$ cat src/rtl/fpu_pkg.sv
// Shared FPU datapath definitions: FSM states, extended-datapath widths, GRS bit positions.
// Latency: none (types and constants only).
// Backpressure: not applicable.
package fpu_pkg;

  typedef enum logic [2:0] {
    ST_IDLE,
    ST_ALIGN,
    ST_ADD,
    ST_NORM,
    ST_ROUND,
    ST_DONE
  } fsm_state_t;

  // Positions of guard/round/sticky at the bottom of the extended datapath
  // {carry, significand, G, R, S}.
  localparam int GRS_G = 2;
  localparam int GRS_R = 1;
  localparam int GRS_S = 0;

  // Extended datapath width: carry + significand + G/R/S.
  function automatic int ext_w(input int sig_w);
    return sig_w + 4;
  endfunction

  // Width of shift amounts and leading-zero counts over the extended datapath.
  function automatic int sh_w(input int sig_w);
    return $clog2(sig_w + 4);
  endfunction

endpackage

$ cat src/rtl/fadd_sub_pipe_if.sv
// Handshake bundle between the operand unpacker, fadd_sub_pipe and the result packer.
// Latency: none (wires only).
// Backpressure: valid/ready on both the request side and the result side.
// Modports: slave = the adder (consumes requests, produces results);
//           master = the environment (drives requests, consumes results).
interface fadd_sub_pipe_if #(
  parameter int EXP_W  = 8,
  parameter int FRAC_W = 23
);
  localparam int SIG_W = FRAC_W + 1;

  logic              faddsub_valid_i;
  logic              faddsub_ready_o;
  logic              faddsub_op_i;
  logic              faddsub_sign1_i;
  logic              faddsub_sign2_i;
  logic [EXP_W-1:0]  faddsub_exp1_i;
  logic [EXP_W-1:0]  faddsub_exp2_i;
  logic [SIG_W-1:0]  faddsub_scfnd1_i;
  logic [SIG_W-1:0]  faddsub_scfnd2_i;
  logic              faddsub_valid_o;
  logic              faddsub_ready_i;
  logic              faddsub_sign_o;
  logic [EXP_W-1:0]  faddsub_exp_o;
  logic [FRAC_W-1:0] faddsub_frac_o;
  logic [2:0]        faddsub_grs_o;
  logic              faddsub_ovf_o;
  logic              faddsub_zero_o;

  modport slave (
    input  faddsub_valid_i, faddsub_op_i, faddsub_sign1_i, faddsub_sign2_i,
           faddsub_exp1_i, faddsub_exp2_i, faddsub_scfnd1_i, faddsub_scfnd2_i,
           faddsub_ready_i,
    output faddsub_ready_o, faddsub_valid_o, faddsub_sign_o, faddsub_exp_o,
           faddsub_frac_o, faddsub_grs_o, faddsub_ovf_o, faddsub_zero_o
  );

  modport master (
    output faddsub_valid_i, faddsub_op_i, faddsub_sign1_i, faddsub_sign2_i,
           faddsub_exp1_i, faddsub_exp2_i, faddsub_scfnd1_i, faddsub_scfnd2_i,
           faddsub_ready_i,
    input  faddsub_ready_o, faddsub_valid_o, faddsub_sign_o, faddsub_exp_o,
           faddsub_frac_o, faddsub_grs_o, faddsub_ovf_o, faddsub_zero_o
  );

endinterface

$ cat src/rtl/fpu_lzc.sv
// Leading-zero counter with all-zero flag, shared by the add/sub and multiply normalisers.
// Latency: combinational.
// Backpressure: not applicable.
// Ports: din (W bits, MSB first), cnt (leading zeros, W when din is zero), all_zero.
module fpu_lzc #(
  parameter int W     = 27,
  parameter int CNT_W = $clog2(W + 1)
) (
  input  logic [W-1:0]     din,
  output logic [CNT_W-1:0] cnt,
  output logic             all_zero
);

  always_comb begin
    cnt      = CNT_W'(W);
    all_zero = (din == '0);
    // Scan upward so the highest set bit has the final say.
    for (int i = 0; i < W; i++) begin
      if (din[i]) cnt = CNT_W'(W - 1 - i);
    end
  end

endmodule

$ cat src/rtl/fadd_sub_pipe.sv
// Multi-cycle unpacked floating-point add/subtract (IDLE-ALIGN-ADD-NORM-[ROUND]-DONE), one op in flight.
// Latency: result valid in the 4th cycle after acceptance (5th with FADDSUB_ROUND_EN); issue interval latency+1.
// Backpressure: DONE holds registered outputs stable until ready; ready is low from ALIGN through DONE.
// Ports: fpu_clk, fpu_rst (synchronous, active-high), bus (fadd_sub_pipe_if.slave: request
//        operands/op with valid/ready, result sign/exp/frac/grs/ovf/zero with valid/ready).
// Option: define FADDSUB_ROUND_EN for in-block round-to-nearest-even (grs driven 0); otherwise
//         frac is truncated and grs carries the raw guard/round/sticky bits.
module fadd_sub_pipe
  import fpu_pkg::*;
#(
  parameter int EXP_W  = 8,
  parameter int FRAC_W = 23
) (
  input logic            fpu_clk,
  input logic            fpu_rst,
  fadd_sub_pipe_if.slave bus
);

  localparam int SIG_W = FRAC_W + 1;
  localparam int EXT_W = ext_w(SIG_W);
  localparam int SH_W  = sh_w(SIG_W);
  localparam logic [EXP_W-1:0] EXP_ONES = '1;

  fsm_state_t        state;
  logic              op_q, s1_q, s2_q;
  logic [EXP_W-1:0]  e1_q, e2_q;
  logic [SIG_W-1:0]  m1_q, m2_q;
  logic              sign_big_q, sign_small_q;
  logic [EXP_W-1:0]  exp_q;
  logic [EXT_W-1:0]  big_q, small_q, sum_q;

  logic              ready_q, res_valid, res_sign, res_ovf, res_zero;
  logic [EXP_W-1:0]  res_exp;
  logic [FRAC_W-1:0] res_frac;
  logic [2:0]        res_grs;

  // ---------------- alignment ----------------
  logic [EXP_W-1:0]   ee1, ee2, eb, es, dexp;
  logic [SIG_W-1:0]   mb, ms;
  logic               sb, ss;
  logic [SH_W-1:0]    dsh;
  logic [2*EXT_W-1:0] wide;
  logic [EXT_W-1:0]   a_big, a_small;

  always_comb begin
    // Subnormals live at the same scale as exponent 1.
    ee1 = (e1_q == '0) ? EXP_W'(1) : e1_q;
    ee2 = (e2_q == '0) ? EXP_W'(1) : e2_q;
    if ({ee1, m1_q} >= {ee2, m2_q}) begin
      eb = ee1; mb = m1_q; sb = s1_q;
      es = ee2; ms = m2_q; ss = s2_q ^ op_q;
    end else begin
      eb = ee2; mb = m2_q; sb = s2_q ^ op_q;
      es = ee1; ms = m1_q; ss = s1_q;
    end
    dexp = eb - es;
    // Beyond SIG_W+2 the whole significand already sits in sticky.
    dsh  = (32'(dexp) > 32'(SIG_W + 2)) ? SH_W'(SIG_W + 2) : SH_W'(dexp);
    // Shift into a double-width window; the lower half holds everything lost.
    wide    = {1'b0, ms, 3'b000, {EXT_W{1'b0}}} >> dsh;
    a_small = wide[2*EXT_W-1:EXT_W] | EXT_W'(|wide[EXT_W-1:0]);
    a_big   = {1'b0, mb, 3'b000};
  end

  // ---------------- magnitude add/subtract ----------------
  logic [EXT_W-1:0] sum_d;
  assign sum_d = (sign_big_q ^ sign_small_q) ? (big_q - small_q) : (big_q + small_q);

  // ---------------- normalisation ----------------
  logic [SH_W-1:0]  lz;
  logic             lz_zero;
  logic [EXT_W-1:0] n_ext;
  logic [EXP_W-1:0] n_exp;
  logic             n_sign, n_ovf, n_zero;

  fpu_lzc #(.W(EXT_W - 1), .CNT_W(SH_W)) u_lzc (
    .din      (sum_q[EXT_W-2:0]),
    .cnt      (lz),
    .all_zero (lz_zero)
  );

  always_comb begin
    n_ext  = sum_q;
    n_exp  = exp_q;
    n_sign = sign_big_q;
    n_ovf  = 1'b0;
    n_zero = 1'b0;
    if (sum_q[EXT_W-1]) begin
      // Carry out: fold the dropped bit into sticky.
      n_ext = {1'b0, sum_q[EXT_W-1:2], sum_q[1] | sum_q[0]};
      n_exp = exp_q + EXP_W'(1);
      if (n_exp == EXP_ONES) begin
        n_ovf = 1'b1;
        n_ext = '0;
      end
    end else if (lz_zero) begin
      n_zero = 1'b1;
      n_sign = 1'b0;
      n_exp  = '0;
      n_ext  = '0;
    end else if (32'(exp_q) > 32'(lz)) begin
      n_ext = sum_q << lz;
      n_exp = exp_q - EXP_W'(lz);
    end else begin
      // Not enough exponent range to normalise fully: result is subnormal.
      n_ext = sum_q << (exp_q - EXP_W'(1));
      n_exp = '0;
    end
  end

`ifdef FADDSUB_ROUND_EN
  // ---------------- round to nearest even ----------------
  logic             nrm_ovf, nrm_zero;
  logic [SIG_W-1:0] r_sig;
  logic [SIG_W:0]   r_sum;
  logic             r_inc, r_ovf;
  logic [EXP_W-1:0] r_exp;
  logic [FRAC_W-1:0] r_frac;

  always_comb begin
    r_sig  = sum_q[EXT_W-2:3];
    r_inc  = sum_q[GRS_G] & (sum_q[GRS_R] | sum_q[GRS_S] | r_sig[0]) & ~nrm_ovf;
    r_sum  = {1'b0, r_sig} + {{SIG_W{1'b0}}, r_inc};
    r_exp  = exp_q;
    r_frac = r_sum[FRAC_W-1:0];
    r_ovf  = nrm_ovf;
    if (r_sum[SIG_W]) begin
      r_exp  = exp_q + EXP_W'(1);
      r_frac = '0;
      if (r_exp == EXP_ONES) r_ovf = 1'b1;
    end else if (exp_q == '0 && r_sum[SIG_W-1]) begin
      // Subnormal rounded up into the smallest normal.
      r_exp = EXP_W'(1);
    end
  end
`endif

  // ---------------- control and registers ----------------
  always_ff @(posedge fpu_clk) begin
    if (fpu_rst) begin
      state     <= ST_IDLE;
      ready_q   <= 1'b1;
      res_valid <= 1'b0;
      res_sign  <= 1'b0;
      res_exp   <= '0;
      res_frac  <= '0;
      res_grs   <= '0;
      res_ovf   <= 1'b0;
      res_zero  <= 1'b0;
    end else begin
      case (state)
        ST_IDLE: begin
          if (bus.faddsub_valid_i) begin
            op_q    <= bus.faddsub_op_i;
            s1_q    <= bus.faddsub_sign1_i;
            s2_q    <= bus.faddsub_sign2_i;
            e1_q    <= bus.faddsub_exp1_i;
            e2_q    <= bus.faddsub_exp2_i;
            m1_q    <= bus.faddsub_scfnd1_i;
            m2_q    <= bus.faddsub_scfnd2_i;
            ready_q <= 1'b0;
            state   <= ST_ALIGN;
          end
        end
        ST_ALIGN: begin
          big_q        <= a_big;
          small_q      <= a_small;
          exp_q        <= eb;
          sign_big_q   <= sb;
          sign_small_q <= ss;
          state        <= ST_ADD;
        end
        ST_ADD: begin
          sum_q <= sum_d;
          state <= ST_NORM;
        end
        ST_NORM: begin
`ifdef FADDSUB_ROUND_EN
          sum_q      <= n_ext;
          exp_q      <= n_exp;
          sign_big_q <= n_sign;
          nrm_ovf    <= n_ovf;
          nrm_zero   <= n_zero;
          state      <= ST_ROUND;
`else
          res_sign  <= n_sign;
          res_exp   <= n_exp;
          res_frac  <= n_ext[EXT_W-3:3];
          res_grs   <= n_ext[2:0];
          res_ovf   <= n_ovf;
          res_zero  <= n_zero;
          res_valid <= 1'b1;
          state     <= ST_DONE;
`endif
        end
`ifdef FADDSUB_ROUND_EN
        ST_ROUND: begin
          res_sign  <= sign_big_q;
          res_exp   <= r_exp;
          res_frac  <= r_frac;
          res_grs   <= '0;
          res_ovf   <= r_ovf;
          res_zero  <= nrm_zero;
          res_valid <= 1'b1;
          state     <= ST_DONE;
        end
`endif
        ST_DONE: begin
          if (bus.faddsub_ready_i) begin
            res_valid <= 1'b0;
            res_sign  <= 1'b0;
            res_exp   <= '0;
            res_frac  <= '0;
            res_grs   <= '0;
            res_ovf   <= 1'b0;
            res_zero  <= 1'b0;
            ready_q   <= 1'b1;
            state     <= ST_IDLE;
          end
        end
        default: begin
          ready_q <= 1'b1;
          state   <= ST_IDLE;
        end
      endcase
    end
  end

  assign bus.faddsub_ready_o = ready_q;
  assign bus.faddsub_valid_o = res_valid;
  assign bus.faddsub_sign_o  = res_sign;
  assign bus.faddsub_exp_o   = res_exp;
  assign bus.faddsub_frac_o  = res_frac;
  assign bus.faddsub_grs_o   = res_grs;
  assign bus.faddsub_ovf_o   = res_ovf;
  assign bus.faddsub_zero_o  = res_zero;

endmodule
$ cat src/flat_wrapper.sv
// flat-port wrapper written by rule: the top's interface ports become plain ports
module fadd_sub_pipe_flat import fpu_pkg::*;
#(
  parameter int EXP_W  = 8,
  parameter int FRAC_W = 23
)
  (fpu_clk, fpu_rst, bus_faddsub_valid_i, bus_faddsub_op_i, bus_faddsub_sign1_i, bus_faddsub_sign2_i, bus_faddsub_exp1_i, bus_faddsub_exp2_i, bus_faddsub_scfnd1_i, bus_faddsub_scfnd2_i, bus_faddsub_ready_i, bus_faddsub_ready_o, bus_faddsub_valid_o, bus_faddsub_sign_o, bus_faddsub_exp_o, bus_faddsub_frac_o, bus_faddsub_grs_o, bus_faddsub_ovf_o, bus_faddsub_zero_o);
  fadd_sub_pipe_if #(.EXP_W(EXP_W), .FRAC_W(FRAC_W)) bus_i ();
  input logic fpu_clk;
  input logic fpu_rst;
  input wire logic [$bits(bus_i.faddsub_valid_i)-1:0] bus_faddsub_valid_i;
  input wire logic [$bits(bus_i.faddsub_op_i)-1:0] bus_faddsub_op_i;
  input wire logic [$bits(bus_i.faddsub_sign1_i)-1:0] bus_faddsub_sign1_i;
  input wire logic [$bits(bus_i.faddsub_sign2_i)-1:0] bus_faddsub_sign2_i;
  input wire logic [$bits(bus_i.faddsub_exp1_i)-1:0] bus_faddsub_exp1_i;
  input wire logic [$bits(bus_i.faddsub_exp2_i)-1:0] bus_faddsub_exp2_i;
  input wire logic [$bits(bus_i.faddsub_scfnd1_i)-1:0] bus_faddsub_scfnd1_i;
  input wire logic [$bits(bus_i.faddsub_scfnd2_i)-1:0] bus_faddsub_scfnd2_i;
  input wire logic [$bits(bus_i.faddsub_ready_i)-1:0] bus_faddsub_ready_i;
  output wire logic [$bits(bus_i.faddsub_ready_o)-1:0] bus_faddsub_ready_o;
  output wire logic [$bits(bus_i.faddsub_valid_o)-1:0] bus_faddsub_valid_o;
  output wire logic [$bits(bus_i.faddsub_sign_o)-1:0] bus_faddsub_sign_o;
  output wire logic [$bits(bus_i.faddsub_exp_o)-1:0] bus_faddsub_exp_o;
  output wire logic [$bits(bus_i.faddsub_frac_o)-1:0] bus_faddsub_frac_o;
  output wire logic [$bits(bus_i.faddsub_grs_o)-1:0] bus_faddsub_grs_o;
  output wire logic [$bits(bus_i.faddsub_ovf_o)-1:0] bus_faddsub_ovf_o;
  output wire logic [$bits(bus_i.faddsub_zero_o)-1:0] bus_faddsub_zero_o;
  assign bus_i.faddsub_valid_i = bus_faddsub_valid_i;
  assign bus_i.faddsub_op_i = bus_faddsub_op_i;
  assign bus_i.faddsub_sign1_i = bus_faddsub_sign1_i;
  assign bus_i.faddsub_sign2_i = bus_faddsub_sign2_i;
  assign bus_i.faddsub_exp1_i = bus_faddsub_exp1_i;
  assign bus_i.faddsub_exp2_i = bus_faddsub_exp2_i;
  assign bus_i.faddsub_scfnd1_i = bus_faddsub_scfnd1_i;
  assign bus_i.faddsub_scfnd2_i = bus_faddsub_scfnd2_i;
  assign bus_i.faddsub_ready_i = bus_faddsub_ready_i;
  assign bus_faddsub_ready_o = bus_i.faddsub_ready_o;
  assign bus_faddsub_valid_o = bus_i.faddsub_valid_o;
  assign bus_faddsub_sign_o = bus_i.faddsub_sign_o;
  assign bus_faddsub_exp_o = bus_i.faddsub_exp_o;
  assign bus_faddsub_frac_o = bus_i.faddsub_frac_o;
  assign bus_faddsub_grs_o = bus_i.faddsub_grs_o;
  assign bus_faddsub_ovf_o = bus_i.faddsub_ovf_o;
  assign bus_faddsub_zero_o = bus_i.faddsub_zero_o;
  fadd_sub_pipe #(.EXP_W(EXP_W), .FRAC_W(FRAC_W)) u_core (.fpu_clk(fpu_clk), .fpu_rst(fpu_rst), .bus(bus_i));
endmodule
$ cat config.mk
export PLATFORM = asap7
export DESIGN_NAME = fadd_sub_pipe_flat
export DESIGN_NICKNAME = d
export VERILOG_FILES = /design/src/rtl/fpu_pkg.sv /design/src/rtl/fadd_sub_pipe_if.sv /design/src/rtl/fpu_lzc.sv /design/src/rtl/fadd_sub_pipe.sv /design/src/flat_wrapper.sv
export SDC_FILE = /design/constraint.sdc
export NUM_CORES = 1
export LEC_CHECK = 0
export BUFFER_PORTS_ARGS = -buffer_cell BUFx2_ASAP7_75t_R
export CAP_MARGIN = 5
export CORE_ASPECT_RATIO = 0.5
export CORE_MARGIN = 1.5
export CORE_UTILIZATION = 25
export CORNER = TC
export DETAILED_ROUTE_END_ITERATION = 12
export PLACE_DENSITY = 0.43
export SLEW_MARGIN = 20
export SYNTH_ARGS = -nofsm -noshare
export SYNTH_HDL_FRONTEND = slang
export SYNTH_HIERARCHICAL = 1
export SYNTH_MINIMUM_KEEP_SIZE = 0
export SYNTH_SLANG_ARGS = --single-unit
$ cat constraint.sdc
# times in ps, capacitances in fF
create_clock -name fpu_clk -period 930 [get_ports fpu_clk]
set_clock_uncertainty 20 [all_clocks]
set_input_delay 186 -clock fpu_clk [delete_from_list [all_inputs] [get_ports fpu_clk]]
set_output_delay 186 -clock fpu_clk [all_outputs]
set_load 1 [all_outputs]
==> impl_metrics.yaml, run 1 <==
placement:
  port_buffers: 109
  place_hpwl_mm: 5.38
  place_congestion: 0.597
routing:
  final_antenna_net_count: 0
  initialDrtViolationCount: 454
  viasPerCell: 8.14
  routedWlPerCell_um: 2.96
  post-route-drc-count: 0
  num_vias: 18500
  routed_wirelength_mm: 6.74
  first_pass_iters: 4
floorplanning:
  num_io_pins: 110
  core_um2: 945
  die_h_um: 24.9
  row_count: 80
  dieArea_um2: 1160
  initial_core_util: 0.253
  fp.dieW_um: 46.8
clocking:
  cts.sinks: 198
  cts_buffers: 17
  cts_root_buf: "BUFx16f"
  cts_resized: 0
  cts_setup_buffers: 0
  clk_pin_slew_worst_paths_ps: 15
  holdBufCountCts: 0
  cts_tree: "done"
  clkLatencyLatePin_ps: 74
  clock_path_buffers: 2
  h-tree-depth: 4
sta:
  finalCritPeriodShare: 0.916
  max_freq_mhz: 1170
  period_minus_slack_ps: 852
  timing.setup.tns_ps: 0
  slew_headroom: 0.265
  finalSetupViolCount: 0
  drv_slew: 0
  worst_slew_pin_slew_ps: 235
  rsz0062_at_grt: "no"
  hold_violations: 0
global_routing:
  grt_max_degree: 89
  grt_pass1_wl_mm: 9.91
  grt_use_total: 0.0685
  gr-total-overflow: 0
  grt_pass1_vias: 16500
synth:
  synth_area_per_cell_um2: 0.117
  yosysWarnings: 34
  synth_fp_nets: 2118
  synth_top_cell_by_area: "DFFHQNx1"
  synth.distinct_cells: 47
  synth_area_leaders: "DFFHQNx1 (24%), AO21x1 (8.8%), OA211x2 (5.1%)"
  synth-seq-cells: 198
  syn_inst: 2043
  ys_seq_area_frac: 0.241
  synth_top_area_frac: 0.241
  ys.flop_type: "DFFHQNx1"
  synthArstFlopShare: 0
  netlist_area_um2: 239
critical_path:
  cp-end-kind: "flop"
  arrival_ps: 894
  worstPathRequired_ps: 972
  cp_max_fo: 16
  cp-start-kind: "flop"
  rr_worst_depth: 19
  critPathKind: "reg2reg"
cells_and_area:
  num-nets-final: 2140
  n_antenna_cell: 0
  drive_above_1_share: 0.360
  fillers: 4376
  register_area_um2: 57.7
  final_cell_mix: "AO21x1 (240), INVx1 (206), DFFHQNx1 (198), NOR2x1 (136), NAND2x1 (129)"
  multi_input_area_um2: 162
  area_delta_synth_final_pct: 7.10
  final_common_cell: "AO21x1"
min_path:
  holdPathStages: 1
  min_path_type: "reg2reg"
job:
  cap_violations: 0
status:
  status: "finished, final reports clean"
[area by class of cell]
type / instances / share of cell area
clock buffers: 23 / 0.0357
clock inverters: 6 / 0.00233
inverters: 208 / 0.0356
multi-input cells: 1493 / 0.631
flip-flops and latches: 198 / 0.225
well taps: 201 / 0.0229
repair buffers: 147 / 0.0471
[stage by stage]
stage	hold WS (ps)	worst slack, ps	utilization	std cells	area (µm²)
finish	32.7	78.0	0.271	2276	256
global route	35.7	43.4	0.271	2276	256
CTS	33.5	70.1	0.271	2273	256
detailed placement	33.3	83.2	0.260	2244	246
global placement	32.8	81.7	0.260	2244	246
floorplan	30.7	170	-	2043	239
[layer usage]
metal | wire length [µm] | track usage
M2 | 3210 | 0.177
M3 | 2930 | 0.123
M4 | 436 | 0.0203
M5 | 160 | 0.0137
M6 | 0 | 0
M7 | 0 | 0
[sequential cells by signal, summed over array words and instances (netlist names), 3 cells and up]
register	flops
u_core/exp_q	8
u_core/e2_q	8
u_core/state	3
u_core/bus.faddsub_frac_o	23
u_core/m1_q	24
u_core/e1_q	8
u_core/big_q	24
u_core/small_q	27
u_core/bus.faddsub_grs_o	3
u_core/bus.faddsub_exp_o	8
u_core/sum_q	28
u_core/m2_q	24
[worst paths after layout]
path              slack (ps)                          start                            end
setup / recovery          78                 u_core/e1_q[4]              u_core/small_q[0]
hold / removal            33  u_core/bus.faddsub_frac_o[13]  u_core/bus.faddsub_frac_o[13]
setup reg to reg          78                 u_core/e1_q[4]              u_core/small_q[0]
hold reg to reg           33  u_core/bus.faddsub_frac_o[13]  u_core/bus.faddsub_frac_o[13]
[synthesized netlist by cell type, drive strengths merged, types with 35 or more instances]
cell type  instances
AND2             128
AND3              60
AO21             241
AOI21             40
BUF              144
DFFHQN           198
INV              208
MAJ               36
NAND2            129
NOR2             136
OA21             105
OA211            105
OAI22             35
OR2               38
OR3               74
OR4               36
XNOR2             71
[critical path: stages (launching register included)]
cell and delay [ps]:
DFFHQNx1 71, AND4x1 38, AO21x2 28, XOR2x1 60
AND5x2 59, OAI21x1 29, NAND2x1 48, OAI21x1 34
OR5x1 51, OA21x2 22, XNOR2x2 50, AND5x1 102
BUFx3 47, AND2x2 26, OA21x2 23, AO21x1 20
OA22x2 24, AND5x1 40, AND3x1 28, OAI21x1 10
[logic make-up after synthesis]
logic type | after synthesis | share of synthesized area
AO/OA/AOI/OAI | 713 | 0.345
XOR/XNOR | 99 | 0.0664
adder cells (fa/ha/maj) | 40 | 0.0231
buffers and inverters | 352 | 0.0828
flip-flops | 198 | 0.241
AND/OR/NAND/NOR | 641 | 0.242
Power of run 1 is not shown: default switching activity piles up to over one toggle a cycle in this logic, so the estimate is an artifact.
==> run 2, diff against run 1 <==
CORE_MARGIN = 1.2   (was 1.5)
CORE_UTILIZATION = 63   (was 25)
CTS_BUF_LIST = BUFx2_ASAP7_75t_R BUFx4_ASAP7_75t_R BUFx8_ASAP7_75t_R   (was not set)
PLACE_DENSITY = 0.85   (was 0.43)
==> impl_metrics.yaml, run 2 (same netlist as run 1, synthesis figures left out) <==
floorplanning:
  fp.dieW_um: 30.0
  row_count: 50
  dieArea_um2: 485
  die_h_um: 16.2
  initial_core_util: 0.645
  num_io_pins: 110
  core_um2: 371
routing:
  num_vias: 18600
  post-route-drc-count: 0
  initialDrtViolationCount: 528
  routedWlPerCell_um: 2.37
  final_antenna_net_count: 0
  first_pass_iters: 4
  routed_wirelength_mm: 5.18
  viasPerCell: 8.51
sta:
  slew_headroom: 0.287
  timing.setup.tns_ps: 0
  finalSetupViolCount: 0
  drv_slew: 0
  max_freq_mhz: 1170
  period_minus_slack_ps: 855
  hold_violations: 0
  finalCritPeriodShare: 0.920
  rsz0062_at_grt: "no"
  worst_slew_pin_slew_ps: 228
critical_path:
  critPathTopFamily: "compound AO/OA/AOI/OAI gates"
  cp_max_fo: 20
  worstPathRequired_ps: 965
  cp_slowest_stage_delay_ps: 68
  rr_worst_depth: 27
  arrival_ps: 891
  critPathKind: "reg2reg"
  reg2reg_setup_slack_ps: 75
  r2r_start: "u_core/sum_q[4]"
  cp_common_cell: "OA21x2"
  slowest_stage: "DFFHQNx1"
  cp-start-kind: "flop"
  cp-end-kind: "flop"
  crit_buf_inv: 4
  timing.rr.end: "u_core/bus.faddsub_frac_o[22]"
cells_and_area:
  largest_register: "u_core/sum_q"
  area_delta_synth_final_pct: 3.36
  final_cell_mix: "AO21x1 (240), INVx1 (206), DFFHQNx1 (198), NOR2x1 (136), NAND2x1 (129)"
  largest_reg_flops: 28
  reg_top3: "u_core/sum_q x28, u_core/small_q x27"
  num-nets-final: 2126
  final_common_cell: "AO21x1"
  n_antenna_cell: 0
  fillers: 2073
  drive_above_1_share: 0.356
  final_area_um2: 247
clocking:
  clk_pin_slew_worst_paths_ps: 21
  h-tree-depth: 4
  cts_root_buf: "BUFx8"
  cts.sinks: 198
  cts_setup_buffers: 0
  cts_resized: 0
  holdBufCountCts: 0
  cts_buffers: 17
  clkLatencyLatePin_ps: 69
  clock_path_buffers: 2
  cts_tree: "done"
status:
  status: "finished, final reports clean"
global_routing:
  gr-total-overflow: 0
  grt_pass1_vias: 15900
  grt_use_total: 0.125
  grt_max_degree: 107
  grt_pass1_wl_mm: 8.02
min_path:
  holdPathStages: 1
  hp-start: "u_core/bus.faddsub_frac_o[18]"
  holdPathEnd: "u_core/bus.faddsub_frac_o[18]"
  min_path_type: "reg2reg"
placement:
  port_buffers: 109
  place_congestion: 0.649
  place_hpwl_mm: 4.06
  place_area_um2: 243
job:
  cap_violations: 0
-- run 2: changes by cell type in the layout (fill, tap and decap cells not counted), moves of 2 or more --
cell    change
BUFx8      +18
BUFx6f      -2
BUFx2       +2
BUFx10      -2
BUFx24     -20
BUFx3      -11
INVx4       +4
INVx6       -2
-- run 2: layer usage --
layer / vias to the layer above / track usage / wire (µm)
M1: 7223 / - / -
M2: 9947 / 0.315 / 2040
M3: 1326 / 0.233 / 2340
M4: 137 / 0.0367 / 680
M5: 2 / 0.0222 / 121
M6: 0 / 0 / 2
M7: - / 0 / 0
-- run 2: worst max-delay path by stage --
stage                           from                             to  slack, ps  cells past startpoint
floorplan            u_core/sum_q[4]  u_core/bus.faddsub_frac_o[22]        170                     27
global placement     u_core/sum_q[4]  u_core/bus.faddsub_frac_o[22]         94                     27
detailed placement   u_core/sum_q[4]  u_core/bus.faddsub_frac_o[22]         85                     27
CTS                  u_core/sum_q[4]  u_core/bus.faddsub_frac_o[22]         85                     27
global route        u_core/sum_q[11]  u_core/bus.faddsub_frac_o[22]         59                     27
finish               u_core/sum_q[4]  u_core/bus.faddsub_frac_o[22]         75                     27
-- run 2: per-stage QoR --
stage          setup WS, ps  std cells  hold slack (ps)   util
6_report               74.6       2190             32.0  0.667
5_1_grt                58.7       2190             34.0  0.667
4_1_cts                85.0       2190             32.5  0.667
3_5_place_dp           85.1       2158             32.6  0.654
3_3_place_gp           93.8       2158             32.3  0.654
2_1_floorplan           170       2043             30.7      -
-- run 2: layout make-up --
type,count,area [µm²],share of cell area
Clock buffer,20,3.30,0.0133
Clock inverter,12,1.39,0.00560
Inverter,208,9.13,0.0369
Multi-Input combinational cell,1493,162,0.654
Sequential cell,198,57.7,0.233
Tap cell,126,3.67,0.0148
Timing Repair Buffer,133,10.4,0.0420
-- run 2: worst reg2reg max path: cells and delay by family, from the launching register on --
family                     cells  stage delay (ps)
and+or+nand+nor                7              182
DFF                            1               68
adders and majority gates      3               84
buffers and inverters          4              123
AOI/OAI and AO/OA             13              367
Power of run 2 is left out for the same reason.
==> run 3, diff against run 2 <==
CORE_UTILIZATION = 57   (was 63)
PLACE_DENSITY = 0.81   (was 0.85)
clock period = 690 ps   (was 930 ps; I/O delays follow)
==> impl_metrics.yaml, run 3 (same netlist as run 1, synthesis figures left out) <==
placement:
  place_congestion: 0.626
  place_hpwl_mm: 4.43
  dp_cells: 2440
  port_buffers: 109
  place_area_um2: 268
routing:
  routed_wirelength_mm: 5.66
  post-route-drc-count: 0
  first_pass_iters: 4
  routedWlPerCell_um: 2.25
  final_antenna_net_count: 0
  num_vias: 20300
  initialDrtViolationCount: 540
  viasPerCell: 8.06
cells_and_area:
  reg_top3: "u_core/sum_q x28, u_core/small_q x27"
  final_common_cell: "BUFx3"
  num-nets-final: 2444
  area_delta_synth_final_pct: 16.9
  n_antenna_cell: 0
  final_cell_mix: "BUFx3 (294), AO21x1 (236), INVx1 (201), DFFHQNx1 (198), NOR2x1 (133)"
  fillers: 2064
  final_area_um2: 280
  drive_above_1_share: 0.452
  largest_register: "u_core/sum_q"
  largest_reg_flops: 28
  final_cells: 2514
clocking:
  holdBufCountCts: 0
  clock_path_buffers: 2
  h-tree-depth: 4
  clkLatencyLatePin_ps: 70
  cts.sinks: 198
  clk_pin_slew_worst_paths_ps: 22
  cts_tree: "done"
  cts_root_buf: "BUFx8"
  cts_buffers: 17
global_routing:
  grt_pass1_vias: 17400
  m3_usage: 0.239
  grt.busiest_layer: "M2"
  grt_max_degree: 116
  grt_pass1_wl_mm: 8.66
  gr-total-overflow: 0
  grt_use_total: 0.124
  grtUsagem2: 0.306
  grtUsagem4: 0.0379
sta:
  rsz0062_at_grt: "yes"
  worst_slew_pin_slew_ps: 229
  period_minus_slack_ps: 716
  drv_slew: 0
  hold_violations: 0
  finalSetupViolCount: 22
  timing.setup.tns_ps: -260
  slew_headroom: 0.286
  finalWorstSetupSlack_ps: -25.6
  max_freq_mhz: 1400
  finalCritPeriodShare: 1.04
critical_path:
  critPathKind: "reg2reg"
  arrival_ps: 757
  cp_slowest_stage_delay_ps: 68
  critPathTopFamily: "simple AND/OR/NAND/NOR gates"
  cp-start-kind: "flop"
  worstPathRequired_ps: 731
  cp_common_cell: "OA211x2"
  cp.depth: 20
  cp-end-kind: "flop"
  rr_worst_depth: 20
  cp_cell_sequence: "XNOR2x2 > AND3x1 > AND2x2 > OA211x2 > OR2x6 > OR3x1 > OA211x2 > OA21x2 > XOR2x2 > BUFx6f > OAI21x1 > BUFx6f > OR4x1 > AND3x2 > OA211x2 > AO211x2 > AOI22x1 > AND5x1 > AND3x1 > OAI21x1"
  crit_buf_inv: 2
  slowest_stage: "DFFHQNx1"
  cp_max_fo: 7
floorplanning:
  die_h_um: 16.9
  core_um2: 413
  dieArea_um2: 530
  initial_core_util: 0.579
  num_io_pins: 110
  row_count: 53
  fp.dieW_um: 31.4
min_path:
  holdPathStages: 1
  min_path_type: "reg2reg"
status:
  status: "complete, but fails checks"
  violations: "negative setup slack"
job:
  cap_violations: 0
-- run 3: cell types whose count changed in the layout (fill, tap and decap cells not counted), sizes merged --
cell	delta
AND3	+1
BUF	+316
-- run 3: final timing paths --
| kind | from | to | slack [ps] |
|---|---|---|---|
| max | u_core/e2_q[6] | u_core/small_q[0] | -26 |
| min | u_core/bus.faddsub_frac_o[18] | u_core/bus.faddsub_frac_o[18] | 32 |
| max reg2reg | u_core/e2_q[6] | u_core/small_q[0] | -26 |
| min reg2reg | u_core/bus.faddsub_frac_o[18] | u_core/bus.faddsub_frac_o[18] | 32 |
-- run 3: routing by layer --
| metal | vias to the layer above | wire length (µm) |
|---|---|---|
| M7 | - | 1 |
| M6 | 2 | 3 |
| M5 | 4 | 109 |
| M4 | 151 | 826 |
| M3 | 1534 | 2610 |
| M2 | 10700 | 2110 |
| M1 | 7862 | - |
-- run 3: layout make-up --
cell class              count  area [µm²]  area share
flip-flops and latches    198        57.7       0.206
well taps                 133        3.88      0.0139
repair buffers            450        41.0       0.147
clock inverters            12        1.40     0.00500
multi-input cells        1494         163       0.584
clock buffers              19        3.22      0.0115
inverters                 208        9.20      0.0329
-- run 3: timing repair --
item	4_1_cts	5_1_grt
setup endpoints to repair	24	40
pin swaps	31	54
setup buffers	19	19
gates cloned	1	3
hold endpoints to repair	0	0
gates resized for setup	25	35
-- run 3: through the flow --
stage          setup slack (ps)  utilization  hold WS [ps]
3_5_place_dp              -26.5        0.649          32.6
5_1_grt                   -35.3        0.677          33.0
3_3_place_gp              -17.4        0.649          32.1
2_1_floorplan             -24.6            -          30.7
4_1_cts                   -14.2        0.667          32.5
6_report                  -25.6        0.677          32.1
Power of run 3 is left out for the same reason.
